$ cat config.mk
export PLATFORM = asap7
export DESIGN_NAME = serial_adder_ctrl
export DESIGN_NICKNAME = d
export VERILOG_FILES = /design/src/rtl/serial_adder_ctrl.sv
export SDC_FILE = /design/constraint.sdc
export NUM_CORES = 1
export LEC_CHECK = 0
export ABC_AREA = 1
export BUFFER_PORTS_ARGS = -buffer_cell BUFx2_ASAP7_75t_R
export CAP_MARGIN = 40
export CORE_ASPECT_RATIO = 0.9
export CORE_MARGIN = 1
export CORE_UTILIZATION = 25
export CORNER = WC
export DETAILED_ROUTE_END_ITERATION = 10
export GPL_ROUTABILITY_DRIVEN = 0
export HOLD_SLACK_MARGIN = 15.0
export SKIP_CTS_REPAIR_TIMING = 1
export SLEW_MARGIN = 10
export SYNTH_ARGS = -nofsm -noshare
export SYNTH_HDL_FRONTEND = slang
export SYNTH_SLANG_ARGS = --single-unit
$ cat constraint.sdc
# times in ps, capacitances in fF
create_clock -name CLK -period 545 [get_ports CLK]
set_input_delay 27.25 -clock CLK [delete_from_list [all_inputs] [get_ports CLK]]
set_output_delay 27.25 -clock CLK [all_outputs]
set_load 1 [all_outputs]
$ cat src/rtl/serial_adder_ctrl.sv
// Bit-serial adder controller: a single full-adder cell walks WIDTH-bit operands
// LSB first, with valid/ready handshakes on operand entry and result exit.

module full_adder (
    input  logic a,
    input  logic b,
    input  logic ci,
    output logic s,
    output logic co
);
    assign s  = a ^ b ^ ci;
    assign co = (a & b) | (ci & (a ^ b));
endmodule

module serial_adder_ctrl #(
    parameter int WIDTH = 8
) (
    input  logic             CLK,
    input  logic             RST_N,
    input  logic             START_VALID,
    output logic             START_READY,
    input  logic [WIDTH-1:0] A_IN,
    input  logic [WIDTH-1:0] B_IN,
    input  logic             CI_IN,
    output logic             RES_VALID,
    input  logic             RES_READY,
    output logic [WIDTH-1:0] SUM,
    output logic             CO,
    output logic             OVF,
    output logic             BUSY
);
    localparam int CW = $clog2(WIDTH + 1);

    localparam logic [1:0] IDLE = 2'd0;
    localparam logic [1:0] RUN  = 2'd1;
    localparam logic [1:0] DONE = 2'd2;

    localparam logic [CW-1:0] LAST_BIT = CW'(WIDTH - 1);

    logic [1:0]       state;
    logic [CW-1:0]    bit_cnt;
    logic             carry;
    logic [WIDTH-1:0] a_sr;
    logic [WIDTH-1:0] b_sr;
    logic [WIDTH-1:0] sum_sr;
    logic [WIDTH-1:0] sum_next;
    logic             fa_s;
    logic             fa_co;
    logic             accept;
    logic             last_bit;

    full_adder u_fa (
        .a  (a_sr[0]),
        .b  (b_sr[0]),
        .ci (carry),
        .s  (fa_s),
        .co (fa_co)
    );

    // DONE with RES_READY counts as ready so a new operation can start with no bubble.
    assign START_READY = (state == IDLE) | ((state == DONE) & RES_READY);
    assign accept      = START_VALID & START_READY;
    assign last_bit    = (bit_cnt == LAST_BIT);
    assign RES_VALID   = (state == DONE);
    assign BUSY        = (state == RUN);

    // Written as shifts rather than a concatenation so WIDTH=1 stays legal.
    assign sum_next = (sum_sr >> 1) | (WIDTH'(fa_s) << (WIDTH - 1));

    always_ff @(posedge CLK or negedge RST_N) begin
        if (!RST_N) begin
            state   <= IDLE;
            bit_cnt <= '0;
            carry   <= 1'b0;
            a_sr    <= '0;
            b_sr    <= '0;
            sum_sr  <= '0;
            SUM     <= '0;
            CO      <= 1'b0;
            OVF     <= 1'b0;
        end else if (accept) begin
            state   <= RUN;
            a_sr    <= A_IN;
            b_sr    <= B_IN;
            carry   <= CI_IN;
            bit_cnt <= '0;
        end else begin
            case (state)
                RUN: begin
                    a_sr    <= a_sr >> 1;
                    b_sr    <= b_sr >> 1;
                    sum_sr  <= sum_next;
                    carry   <= fa_co;
                    bit_cnt <= bit_cnt + CW'(1);
                    // The carry flop still holds the carry into the MSB on this edge.
                    if (last_bit) begin
                        SUM   <= sum_next;
                        CO    <= fa_co;
                        OVF   <= carry ^ fa_co;
                        state <= DONE;
                    end
                end
                DONE: begin
                    if (RES_READY) begin
                        state <= IDLE;
                    end
                end
                IDLE: begin
                    state <= IDLE;
                end
                default: begin
                    state <= IDLE;
                end
            endcase
        end
    end
endmodule

# Word level (Yosys, flattened, before mapping)
# Cells that the tools add are included.
[word_totals]
regBits = 41
output_inout_bits = 13
inputBits = 21
elab_cells = 43
[op_classes]
bitwise_logic = 11
eq_ne = 5
reduce_logical = 5
muxes = 12
n_addsub = 1
[ops]
columns = ["operator", "n"]
rows = [
  ["$mux 8", 4],
  ["$mux 4", 2],
  ["$or 7x8->8", 1],
  ["$mux 2", 3],
  ["$ne 3x1->1 const B", 2],
  ["$add 4x1->4 const B", 1],
  ["$and 1x1->1", 4],
  ["$eq 4x3->1 const B", 1],
  ["$pmux 2 s2", 1],
  ["$reduce_and 2->1", 2],
  ["$reduce_and 3->1", 1],
  ["$xor 1x1->1", 3],
  ["$eq 2x1->1 const B", 1],
  ["$eq 2x2->1 const B", 1],
  ["$logic_not 2->1", 1],
  ["$mux 1", 2],
  ["$or 1x1->1", 2],
  ["$reduce_bool 2->1", 1],
  ["$not 1->1", 1],
]

# Logic depth before layout (Yosys ltp)
# Gate-level depths: netlist of the first run.
[logic_depth]
depth_word = 6
depth_mapped = 7
mapped_depth_nobuf = 6

# Modules after synthesis
# Synthesis of the first run repeated with hierarchy kept, for this count alone.
[hier_totals]
hier_cells = 262
hier_area_um2 = 35.225
[modules_own_cells]
columns = ["mod", "seq_area_each_um2", "cells_each", "area_each_um2", "n_inst"]
rows = [
  ["serial_adder_ctrl", 15.163, 259, 34.875, 1],
  ["full_adder", 0.000, 3, 0.350, 1],
]

# Worst setup path after synthesis of the first run
# No wires, ideal clock.
[synth_path]
path_kind = "reg-to-reg"
startpoint = "register state[1]"
endpoint = "register a_sr[2]"
setup_ps = 34.8
period_less_slack_ps = 410.8
arrival_ps = 376.0
stages_incl_launch_ff = 8
setup_slack_ps = 134.2
required_ps = 510.2
path_cell_list = "DFFASRHQNx1 > BUFx6f > OAI21x1 > NOR2x2 > BUFx3 > NAND2x1 > NAND2x1 > NAND2x2"
[synth_between]
elab_chain_len = 5
word_cells_on_any_way = 8
cone_classes = "eq/ne: 2; mux: 1; bitwise: 3; reduce/logical: 2"
[synth_lines]
columns = ["element", "line", "rtl"]
rows = [
  ["start: declaration", "40", "logic [1:0] state;"],
  ["start signal: assignment", "72", "state <= IDLE;"],
  ["start signal: assignment", "82", "state <= RUN;"],
  ["start signal: assignment", "100", "state <= DONE;"],
  ["$eq 2x2->1", "61", "assign START_READY = (state == IDLE) | ((state == DONE) & RES_READY);"],
  ["$and 1x1->1", "61", ""],
  ["$or 1x1->1", "61", ""],
  ["$and 1x1->1", "62", "assign accept = START_VALID & START_READY;"],
  ["$mux 8 / $reduce_bool 2->1 (equally long branches)", "--", ""],
  ["end signal: assignment", "90", "a_sr <= a_sr >> 1;"],
  ["end: declaration", "43", "logic [WIDTH-1:0] a_sr;"],
]
# Several ways; a longest one is shown, not always the timed one.
# A chain may end at the register's enable or synchronous reset.

# Worst setup path after layout of the first run
[layout_path]
startpoint = "register state[0]"
endpoint = "output port BUSY"
[layout_between]
elab_chain_len = 1
[layout_lines]
columns = ["element", "line", "rtl"]
rows = [
  ["$eq 2x1->1", "65", "assign BUSY = (state == RUN);"],
  ["end: declaration", "30", "output logic BUSY"],
]
# Every way passes these cells.

==> run summary, run 1 <==
In this run the static leakage power is 358 nW. The average via count per standard cell was 5.06. Derived from the worst setup path, the maximum achievable clock frequency is 2.42 GHz. For this run, the detailed router's first-pass iteration total came to 2. For the worst flop-to-flop path, the logic depth is 6. The logs give 26 for the pin count of the biggest net entering global routing and 0.406 mW for the overall power. The root buffer cell chosen for the clock tree is BUFx4.

In this run the most critical hold path is launched from B_IN[3]. The worst path meets setup with 131 ps of slack. For the pin with the worst max-slew slack, the measured transition is 167 ps.

The run gives 588 µm as the routed wire length. Across the run, the number of max-cap violations was 0. Setup repair after global routing left no endpoint under its margin. The final routed wire length divided by cell count works out to 1.32 µm. The post-synthesis cell area is 35.9 µm², and the insertion delay to the later sink of the worst-skew pair is 81 ps. The repair_antennas step left the layout with diodes totalling 0.

The first global-routing pass estimated 974 µm of wire. In the global route stage, overall resource usage came out at 3.85%. Summing the areas of all and, or, nand and nor instances in the mapped netlist gives 34.0% of the synthesized area. After detailed routing, the number of remaining DRC violations is 0.

Between clock sinks in the finished design, the worst skew comes to 5.72 ps. The tools report the final-layout setup total negative slack as 0 ps. The number of placed instances, taps included, is 413. For the row count, the log shows 41. The detailed router placed 2252 vias in this run.

The startpoint identified for the worst register-to-register timing path is state[1]$_DFFE_PN0P_. For this run, the number of standard cells in the final layout without fillers is 445. The synthesized netlist devotes 12.2% of its cell area to compound gates. TritonCTS built the clock tree.

The cell count after synthesis was 261. The core region is 139 µm². The run gives 32.0% as the utilization after layout. The run gives 518 ps as the data required time of the worst path. The classification of the worst-slack hold path was input pin to register. The worst hold path cell count works out to 6. CTS built an H-tree with a depth of 2. The reg2reg setup slack came out at 149 ps. The data arrival at the endpoint of the critical path was 386 ps.

The post-CTS clock slew at the launch and capture registers of the worst setup and hold paths was 36 ps; the boundary pin count was 34. Synthesis inferred 40 register bits. STA classifies the critical path endpoint as an output port.

The tree built by TritonCTS fans out to 40 sinks. The synthesized area per cell was 0.138 µm². During placement, the flow inserted port buffers numbering 33. Clock tree synthesis inserted a total of 5 buffers. Once the floorplan was initialized, standard cells occupied 25.8% of the core. Across the VDD grid, the largest voltage drop is 1.92 mV. Sequential cells were found to cover 42.2% of the synthesized design area. The worst path uses 75.9% of the clock period.

In this run the power density over the cells is 9100 nW/µm². Count of unique library cells instantiated by Yosys: 23. The area growth from synthesis to final layout works out to 24.3%. The logs give 16.6 ps for the worst hold slack and 673 for the number of fillers in the final layout. The setup path with the least slack is of type register to output port. For this run the aggregate overflow at the end of global routing stands at 0. The flow ran to the end, and the final reports show no timing, DRC or antenna violations.

The final net count came out at 384. The floorplan step set the die height to 13.4 µm. The HPWL reported at the end of detailed placement came out at 443 µm.

The count of final max-slew check failures came out at 0. The remaining max-slew budget at the tightest pin was 47.9%. In this run the remaining antenna-violating nets after routing total 0. Number of DRC violations after detailed-routing iteration 0: 27. Of the total synthesized cell area, the portion taken by full adders, half adders and majority gates is 0.569%. Of the cells placed in the final design, the portion with a size suffix greater than 1 is 27.0%. The hold violation count in the final report was 0; the die outline area was 196 µm². The clock passes through at most 2 buffers. The yosys synthesis warning count is 1, and the placement-stage worst setup slack is 151 ps. From left edge to right edge, the die measures 14.6 µm. The tools report the post-place instance area as 42.0 µm².

The nature of the critical path startpoint was a register. Counting I/O delays and the setup requirement, the final critical path takes 414 ps. The end point of the worst hold path was b_sr[3]$_DFFE_PN0P_. The endpoint identified for the worst register-to-register timing path is b_sr[7]$_DFFE_PN0P_.

The final non-filler cell area came out at 44.6 µm². Of the total synthesized cell area, the portion taken by XOR and XNOR cells is 0.447%. The number of global-route vias before repair is 2168.

After synthesis, the largest family of logic cells by area is simple AND/OR/NAND/NOR gates. The number of setup violations in the final report is 0, and the maximum fanout along the worst path is 9.
==> synth_stat cells <==
cell type    instances  area (µm²)
BUFx6f               1       0.146
AO21x1               8       0.700
DFFASRHQNx1         40        15.2
AOI21x1              2       0.233
NAND2x2             20        2.92
AND3x1               1      0.0875
INVx1               59        2.58
NAND2x1             45        3.94
TIEHIx1              1      0.0437
BUFx12f              1       0.262
AO22x1               1       0.131
NOR2x2               1       0.146
BUFx3                1      0.0875
AOI211x1             1       0.175
BUFx2                8       0.583
NAND3x1             18        2.89
FAx1                 1       0.204
NOR3x1               3       0.481
INVx3                1      0.0729
OAI21x1             27        3.15
NOR2x1              19        1.66
XOR2x2               1       0.160
OR2x2                1      0.0875
==> flip-flops by register name, indices dropped and copies added, names as in the netlist <==
name	flops
CO	1
sum_sr	7
OVF	1
state	2
bit_cnt	4
SUM	8
a_sr	8
carry	1
b_sr	8
==> placed cells by master, fill, tap and decap left out <==
cell         count
NAND3x1         18
TIEHIx1         40
BUFx4            5
OAI21x1         27
BUFx2           65
NAND2x1         45
AO22x1           1
NOR2x2           1
OR2x2            1
DFFASRHQNx1     40
NOR2x1          19
BUFx10           1
AND3x1           1
NOR3x1           3
INVx3            2
NAND2x2         20
FAx1             1
BUFx3            1
AO21x1           8
INVx4            1
AOI211x1         1
INVx1           59
AOI21x1          2
XOR2x2           1
==> worst max path at each step <==
| stage | from | endpoint | slack, ps | cells past startpoint |
|---|---|---|---|---|
| after floorplan | state[1]$_DFFE_PN0P_ | a_sr[2]$_DFFE_PN0P_ | 134 | 7 |
| after global placement | state[0]$_DFFE_PN0P_ | bit_cnt[2]$_DFFE_PN0P_ | 157 | 6 |
| after detailed placement | state[1]$_DFFE_PN0P_ | bit_cnt[2]$_DFFE_PN0P_ | 151 | 5 |
| after CTS | state[0]$_DFFE_PN0P_ | BUSY | 126 | 5 |
| after global routing | state[0]$_DFFE_PN0P_ | BUSY | 115 | 5 |
| final | state[0]$_DFFE_PN0P_ | BUSY | 131 | 5 |
==> worst max-delay path: stages, from the launching register on <==
cell and delay [ps]:
DFFASRHQNx1 105, INVx1 30, NAND2x1 20, INVx1 33, BUFx2 69, BUFx2 46
==> kinds of logic (layout without fill, tap and decap cells) <==
logic type               after synthesis  after routing
flip-flops                            40             40
other                                  1             40
XOR/XNOR                               1              1
AO/OA/AOI/OAI                         39             39
adder cells (fa/ha/maj)                1              1
buffers and inverters                 71            134
AND/OR/NAND/NOR                      108            108
==> routing by layer <==
metal  vias up  global-route usage, %  wire (µm)
M5           0                   1.27         25
M2        1211                   8.59        245
M7           -                      0          0
M6           0                      0          0
M3          82                   7.40        272
M4          26                   1.68         44
M1         933                      -          -
==> cell type report <==
class	count	area, µm²	area share (%)
Clock inverter	2	0.160	0.359
Inverter	60	2.65	5.95
Tap cell	82	2.39	5.36
Sequential cell	40	15.2	34.0
Clock buffer	6	0.714	1.60
Timing Repair Buffer	66	4.83	10.8
Tie cell	40	1.75	3.92
Multi-Input combinational cell	149	17.0	38.0
==> power breakdown <==
part           switching [mW]  total [mW]  internal, mW
Combinational           0.143       0.229        0.0864
Clock                  0.0233      0.0437        0.0203
Sequential             0.0182       0.133         0.114
Total                   0.184       0.406         0.221
No activity file was read; power rests on OpenSTA's default activity.
==> inputs of run 2 (changes only) <==
clock period = 368 ps   (was 545 ps; I/O delays follow)
==> run 2 against run 1 <==
Clock power grew 44%. First-iteration DRC count shrank 11%. Final area grew 6.2%. Register-to-register slack got worse by 140 ps. Critical path depth did not move. Setup slack got worse by 120 ps. Non-clock buffer count rose by 29. Die area unchanged. Critical path type unchanged.
==> run summary, run 2 (synthesized netlist as in run 1, its figures left out) <==
The run finished with clean final reports. The detail route stage leaves a number of antenna-violating nets equal to 0. The area growth from synthesis to final layout was 32.0%; the H-tree level count was 2. For this block, wires on M2 add up to 281 µm. The endpoint identified for the worst register-to-register timing path is b_sr[0]$_DFFE_PN0P_. The maximum clock insertion buffer count was 2; the final net count was 413. The worst path needs 361 ps of the cycle, external delays included.

The final route contains 2374 vias. At the worst endpoint, the required time is 350 ps. The antenna diode count is 0, and the overall routing resource usage is 4.04%. The worst setup skew after layout is 4.48 ps, and the number of global-route vias before repair is 2117.

The post-CTS clock slew at the launch and capture registers of the worst setup and hold paths was 36 ps; the hold violation count in the final report was 0. The vertical extent of the die is 13.4 µm. The wire length of the first global-routing pass is 1010 µm, and the initial core utilization is 25.8%.

Data arrival at the endpoint of the critical path: 342 ps. The reg-to-reg critical path startpoint is state[0]$_DFFE_PN0P_. Global routing finished with a remaining overflow of 0.

Entering global routing, the biggest net connects 22 pins. The worst hold path terminates at a_sr[2]$_DFFE_PN0P_. The run gives 0 as the number of setup violations in the final report. Of the available clock period, the critical path in the final layout requires 98.0%. In the routed layout, each cell is associated on average with a via count of 5.01. The library cells used most frequently in the layout, excluding fill and tap cells, are 81 x BUFx2, 56 x INVx1, 45 x NAND2x1, 40 x DFFASRHQNx1, 40 x TIEHIx1. Leaving out fill and tap cells, the most frequent cell in the layout is BUFx2. The routed design has 627 µm of wire. The largest registers in the layout are SUM: 8 flops, a_sr: 8 flops, b_sr: 8 flops. The logs give 2.77 GHz for the maximum clock frequency and 34 for the boundary pin count. Dividing total power by cell area gives a power density of 13500 nW/µm². IR analysis of the VDD net gives a maximum drop of 2.43 mV. The worst hold path cell count works out to 6. Buffers inserted during clock tree synthesis total 5. OpenSTA, run right after detailed placement, puts the worst setup slack at 8.56 ps. Across the run, the number of max-cap violations was 0.

Before antenna repair, the detailed router went through 4 iterations. The critical path is of the register to output port type. The number of buffers added on ports was 33; the transition at the pin with the smallest max-transition slack was 139 ps.

The core area is 139 µm², and the horizontal extent of the die is 14.6 µm. The utilization after layout came out at 34.0%. The initialized floorplan defines 41 standard-cell rows. TritonCTS built the clock tree.

CTS saw 40 sinks. After detailed routing, the average wire length per cell comes to 1.32 µm. The tightest min-delay check is of the input pin to register type. Across all register-to-register paths, the minimum setup slack is 12 ps.

Setup repair after global routing could not meet its margin everywhere. Sort of element at the end of the critical path: an output port. The maximum fanout along the worst path is 7. In this run the most critical hold path is launched from A_IN[2].

The die covers 196 µm². The root buffer selected by CTS is BUFx4. The worst path setup slack after routing is 7.46 ps, and the proportion of layout cells with a drive suffix above 1 is 33.2%. For this run, design rule violations remaining after detail routing come to 0. The nature of the critical path startpoint was a register. The count of final max-slew check failures was 0; the M4 wire length was 36 µm. At the later pin of the worst-skew pair, clock insertion delay measures 81 ps. The tools report the routed length on M3 as 285 µm. Counting cells, the worst reg-to-reg path comes to 7. After filler insertion, the fill cell instance count of the layout stands at 693. The static leakage was 412 nW; the remaining max-slew budget at the tightest pin was 56.5%. The logs give 452 µm for the HPWL reported at the end of detailed placement and 24 for the number of DRC violations after detailed-routing iteration 0.
run 2: worst max-delay path, stage by stage, from the launching register on:
cell         delay [ps]
DFFASRHQNx1         105
INVx2                23
NAND2x1              37
INVx2                28
BUFx6f               35
BUFx2                31
run 2: layout make-up:
cell class	count	area, µm²	share of cell area (%)
tie cells	40	1.75	3.69
well taps	82	2.39	5.05
clock buffers	6	0.685	1.45
clock inverters	2	0.175	0.369
repair buffers	95	7.57	16.0
inverters	60	2.70	5.69
multi-input cells	149	17.0	35.8
flip-flops and latches	40	15.2	32.0
run 2: through the flow:
stage | setup TNS [ps] | hold WS (ps) | instance area, µm² | std cells | power, mW
2_1_floorplan | -421 | -9.85 | 37.7 | 300 | 0.499
3_3_place_gp | 0 | 51.6 | 42.6 | 418 | 0.552
3_5_place_dp | 0 | 52.6 | 42.6 | 418 | 0.555
4_1_cts | -97.4 | -46.7 | 43.5 | 426 | 0.618
5_1_grt | -9.98 | 15.0 | 47.4 | 474 | 0.673
6_report | 0 | 12.9 | 47.4 | 474 | 0.640
run 2: where the power goes:
part / switching [mW] / total, mW / internal, mW
sequential: 0.0274 / 0.197 / 0.170
clock: 0.0344 / 0.0631 / 0.0287
combinational: 0.221 / 0.380 / 0.159
total: 0.283 / 0.640 / 0.357
run 2: worst max-delay path by stage:
| stage | from | to | slack, ps | cells past startpoint |
|---|---|---|---|---|
| final | state[0]$_DFFE_PN0P_ | BUSY | 7 | 5 |
| after global routing | state[0]$_DFFE_PN0P_ | BUSY | -7 | 5 |
| after CTS | state[0]$_DFFE_PN0P_ | BUSY | -53 | 5 |
| after detailed placement | state[0]$_DFFE_PN0P_ | SUM[3]$_DFFE_PN0P_ | 9 | 6 |
| after global placement | state[0]$_DFFE_PN0P_ | SUM[5]$_DFFE_PN0P_ | 12 | 6 |
| after floorplan | state[1]$_DFFE_PN0P_ | carry$_DFFE_PN0P_ | -37 | 7 |
run 2: routing by layer:
layer | GRT usage (%) | up-vias | share of wire (%)
M7 | 0 | - | 0
M6 | 0 | 0 | 0
M5 | 1.61 | 0 | 3.7
M4 | 1.48 | 22 | 5.7
M3 | 7.18 | 80 | 45
M2 | 9.75 | 1281 | 45
M1 | - | 991 | -
==> inputs of run 3 (changes only) <==
BUFFER_PORTS_ARGS = -buffer_cell BUFx4_ASAP7_75t_R   (was -buffer_cell BUFx2_ASAP7_75t_R)
==> run 3 against run 2 <==
Maximum frequency is essentially flat. Hold slack gained 7.0 ps. Global-route usage grew 0.070 points. Via count shrank 2.2%. Clock power shrank 5.4%. Cell count shrank 2.7%. Largest cell class unchanged. Non-clock buffer count shrank 13. First-iteration DRC count shrank 29%.
==> run summary, run 3 (synthesized netlist as in run 1, its figures left out) <==
For this run, the total global-route usage over all layers was measured as 4.11%. The initial core utilization is 25.8%. The clock net in this run drives a total of 40 sinks.

During placement, the flow inserted port buffers numbering 33. The tools report the routed wire length as 620 µm. 0 antenna diodes ended up in the layout. From bottom edge to top edge, the die measures 13.4 µm. Entering global routing, the biggest net connects 41 pins. The launch point of the critical path was state[0]$_DFFE_PN0P_. The wire length of the first global-routing pass is 1030 µm, and the maximum ir drop on the vdd rail is 2.72 mV. For the worst setup path, the data arrival time is 342 ps. The row count came out at 41. The run finished with clean final reports. The library cell used most frequently in the layout, excluding fill and tap cells, is INVx1.

The tools report the reg-to-reg critical path startpoint as state[1]$_DFFE_PN0P_. STA classifies the critical path startpoint as a register. Detailed routing inserted a total of 2321 vias. Dividing the detail-routed wire length by the instance count gives 1.34 µm.

The top cell types in the final layout, fill and taps aside, are 56 x INVx1, 45 x NAND2x1, 40 x DFFASRHQNx1, 40 x TIEHIx1, 36 x BUFx4. The logs give 82 ps for the insertion delay to the later sink of the worst-skew pair and 2 for the maximum clock insertion buffer count. Between clock sinks in the finished design, the worst skew comes to 4.69 ps.

The most critical setup path has its endpoint at RES_VALID. The tools report the boundary pin count as 34. For the number of fillers in the final layout, the log shows 698.

The run gives 10 ps as the reg2reg setup slack. Counting I/O delays and the setup requirement, the final critical path takes 360 ps. Classification of the worst-slack hold path: input pin to register. The largest registers in the layout are SUM: 8 flops, a_sr: 8 flops, b_sr: 8 flops.

For the HPWL reported at the end of detailed placement, the log shows 454 µm. OpenSTA, run right after detailed placement, puts the worst setup slack at -1.88 ps. The tools report the number of non-filler instances in the completed layout as 461. For this design the ratio of total power to cell area is 13700 nW/µm². The endpoint of the worst-slack reg-to-reg timing path is b_sr[4]$_DFFE_PN0P_. The tools report the count of final max-slew check failures as 0. Dividing the detail-routed via count by the number of cells gives 5.03. The transition at the pin with the smallest max-transition slack was 122 ps; the final net count was 400.

Setup violations remaining at the end of the flow were counted as 0. The area growth from synthesis to final layout is 31.9%, and the data required time of the worst path is 350 ps. For the number of DRC violations after detailed-routing iteration 0, the log shows 17. Global routing finished with a remaining overflow of 0. The region available for standard cell placement spans 139 µm².

The tools report the cell total after placement as 419. STA classifies the critical path endpoint as an output port. The tools report the hold violation count in the final report as 0.

The tools report the number of nets with antenna violations after detailed routing as 0. The die covers 196 µm². Summed over all cells, the static leakage comes to 423 nW.

Proportion of layout cells with a drive suffix above 1: 31.1%. CTS built an H-tree with a depth of 2. The worst hold path cell count was 6; the M4 wire length was 39 µm. At the end of the flow the core is filled with cells to 34.0%. TritonCTS built the clock tree. The count of cells along the worst register-to-register path was 6; the remaining max-slew budget at the tightest pin was 61.9%. Along the worst path, the maximum fanout reaches 13. Timing would allow up to 2.77 GHz. The number of global-route vias before repair is 2157, and the post-CTS clock slew at the launch and capture registers of the worst setup and hold paths is 38 ps. By startpoint and endpoint, the worst setup path is classified as register to output port.

Setup repair after global routing could not meet its margin everywhere. Summed over all nets, wire length on M3 after detailed routing comes to 288 µm. In this run the clock root is driven by a BUFx4. After detailed routing, the wire length on M2 is 271 µm. Of the available clock period, the critical path in the final layout requires 97.9%. The horizontal extent of the die was 14.6 µm; the number of buffers created by CTS was 5. The run gives 4 as the number of iterations in the first detailed-routing pass. Across the run, the number of max-cap violations was 0. The run gives 7.61 ps as the worst path setup slack after routing. The run gives 19.9 ps as the worst hold slack. The DRC violations left was 0.
run 3: cell count changes in the layout (fill, tap and decap cells not counted), sizes merged:
cell	before	now
INV	62	63
BUF	101	87
run 3: critical path: stages, from the launching register on:
cell and delay, ps:
DFFASRHQNx1 105, INVx2 22, BUFx5 57, NOR2x1 28
BUFx4 47
run 3: worst min path at each step:
| stage | start | endpoint | slack, ps |
|---|---|---|---|
| final | B_IN[1] | b_sr[1]$_DFFE_PN0P_ | 20 |
| after global routing | B_IN[1] | b_sr[1]$_DFFE_PN0P_ | 21 |
| after CTS | RST_N | a_sr[6]$_DFFE_PN0P_ | -42 |
| after detailed placement | RST_N | a_sr[7]$_DFFE_PN0P_ | 59 |
| after global placement | RST_N | a_sr[7]$_DFFE_PN0P_ | 59 |
| after floorplan | RST_N | CO$_DFFE_PN0P_ | -10 |
run 3: per-stage QoR:
stage	cell area (µm²)	setup TNS, ps	power, mW
4_1_cts	44.4	-109	0.628
3_5_place_dp	43.6	-1.88	0.568
5_1_grt	47.4	-9.37	0.680
2_1_floorplan	37.7	-421	0.499
3_3_place_gp	43.6	0	0.564
6_report	47.4	0	0.648
run 3: layout make-up:
| cell class | instances | area [µm²] | area share, % |
|---|---|---|---|
| Clock inverter | 3 | 0.277 | 0.585 |
| Timing Repair Buffer | 82 | 7.55 | 15.9 |
| Sequential cell | 40 | 15.2 | 32.0 |
| Tie cell | 40 | 1.75 | 3.69 |
| Inverter | 60 | 2.70 | 5.70 |
| Multi-Input combinational cell | 149 | 17.0 | 35.9 |
| Clock buffer | 5 | 0.510 | 1.08 |
| Tap cell | 82 | 2.39 | 5.05 |
run 3: report_power, final:
part           internal (mW)  switching, mW  total, mW
registers              0.169         0.0268      0.196
logic                  0.168          0.224      0.392
clock network         0.0230         0.0368     0.0597
total                  0.360          0.287      0.648
run 3: layer usage:
layer	GRT usage (%)	vias to the layer above	share of wire [%]
M1	-	965	-
M2	9.73	1257	44
M3	7.66	76	46
M4	1.31	23	6.3
M5	1.54	0	3.4
M6	0	0	0
M7	0	-	0
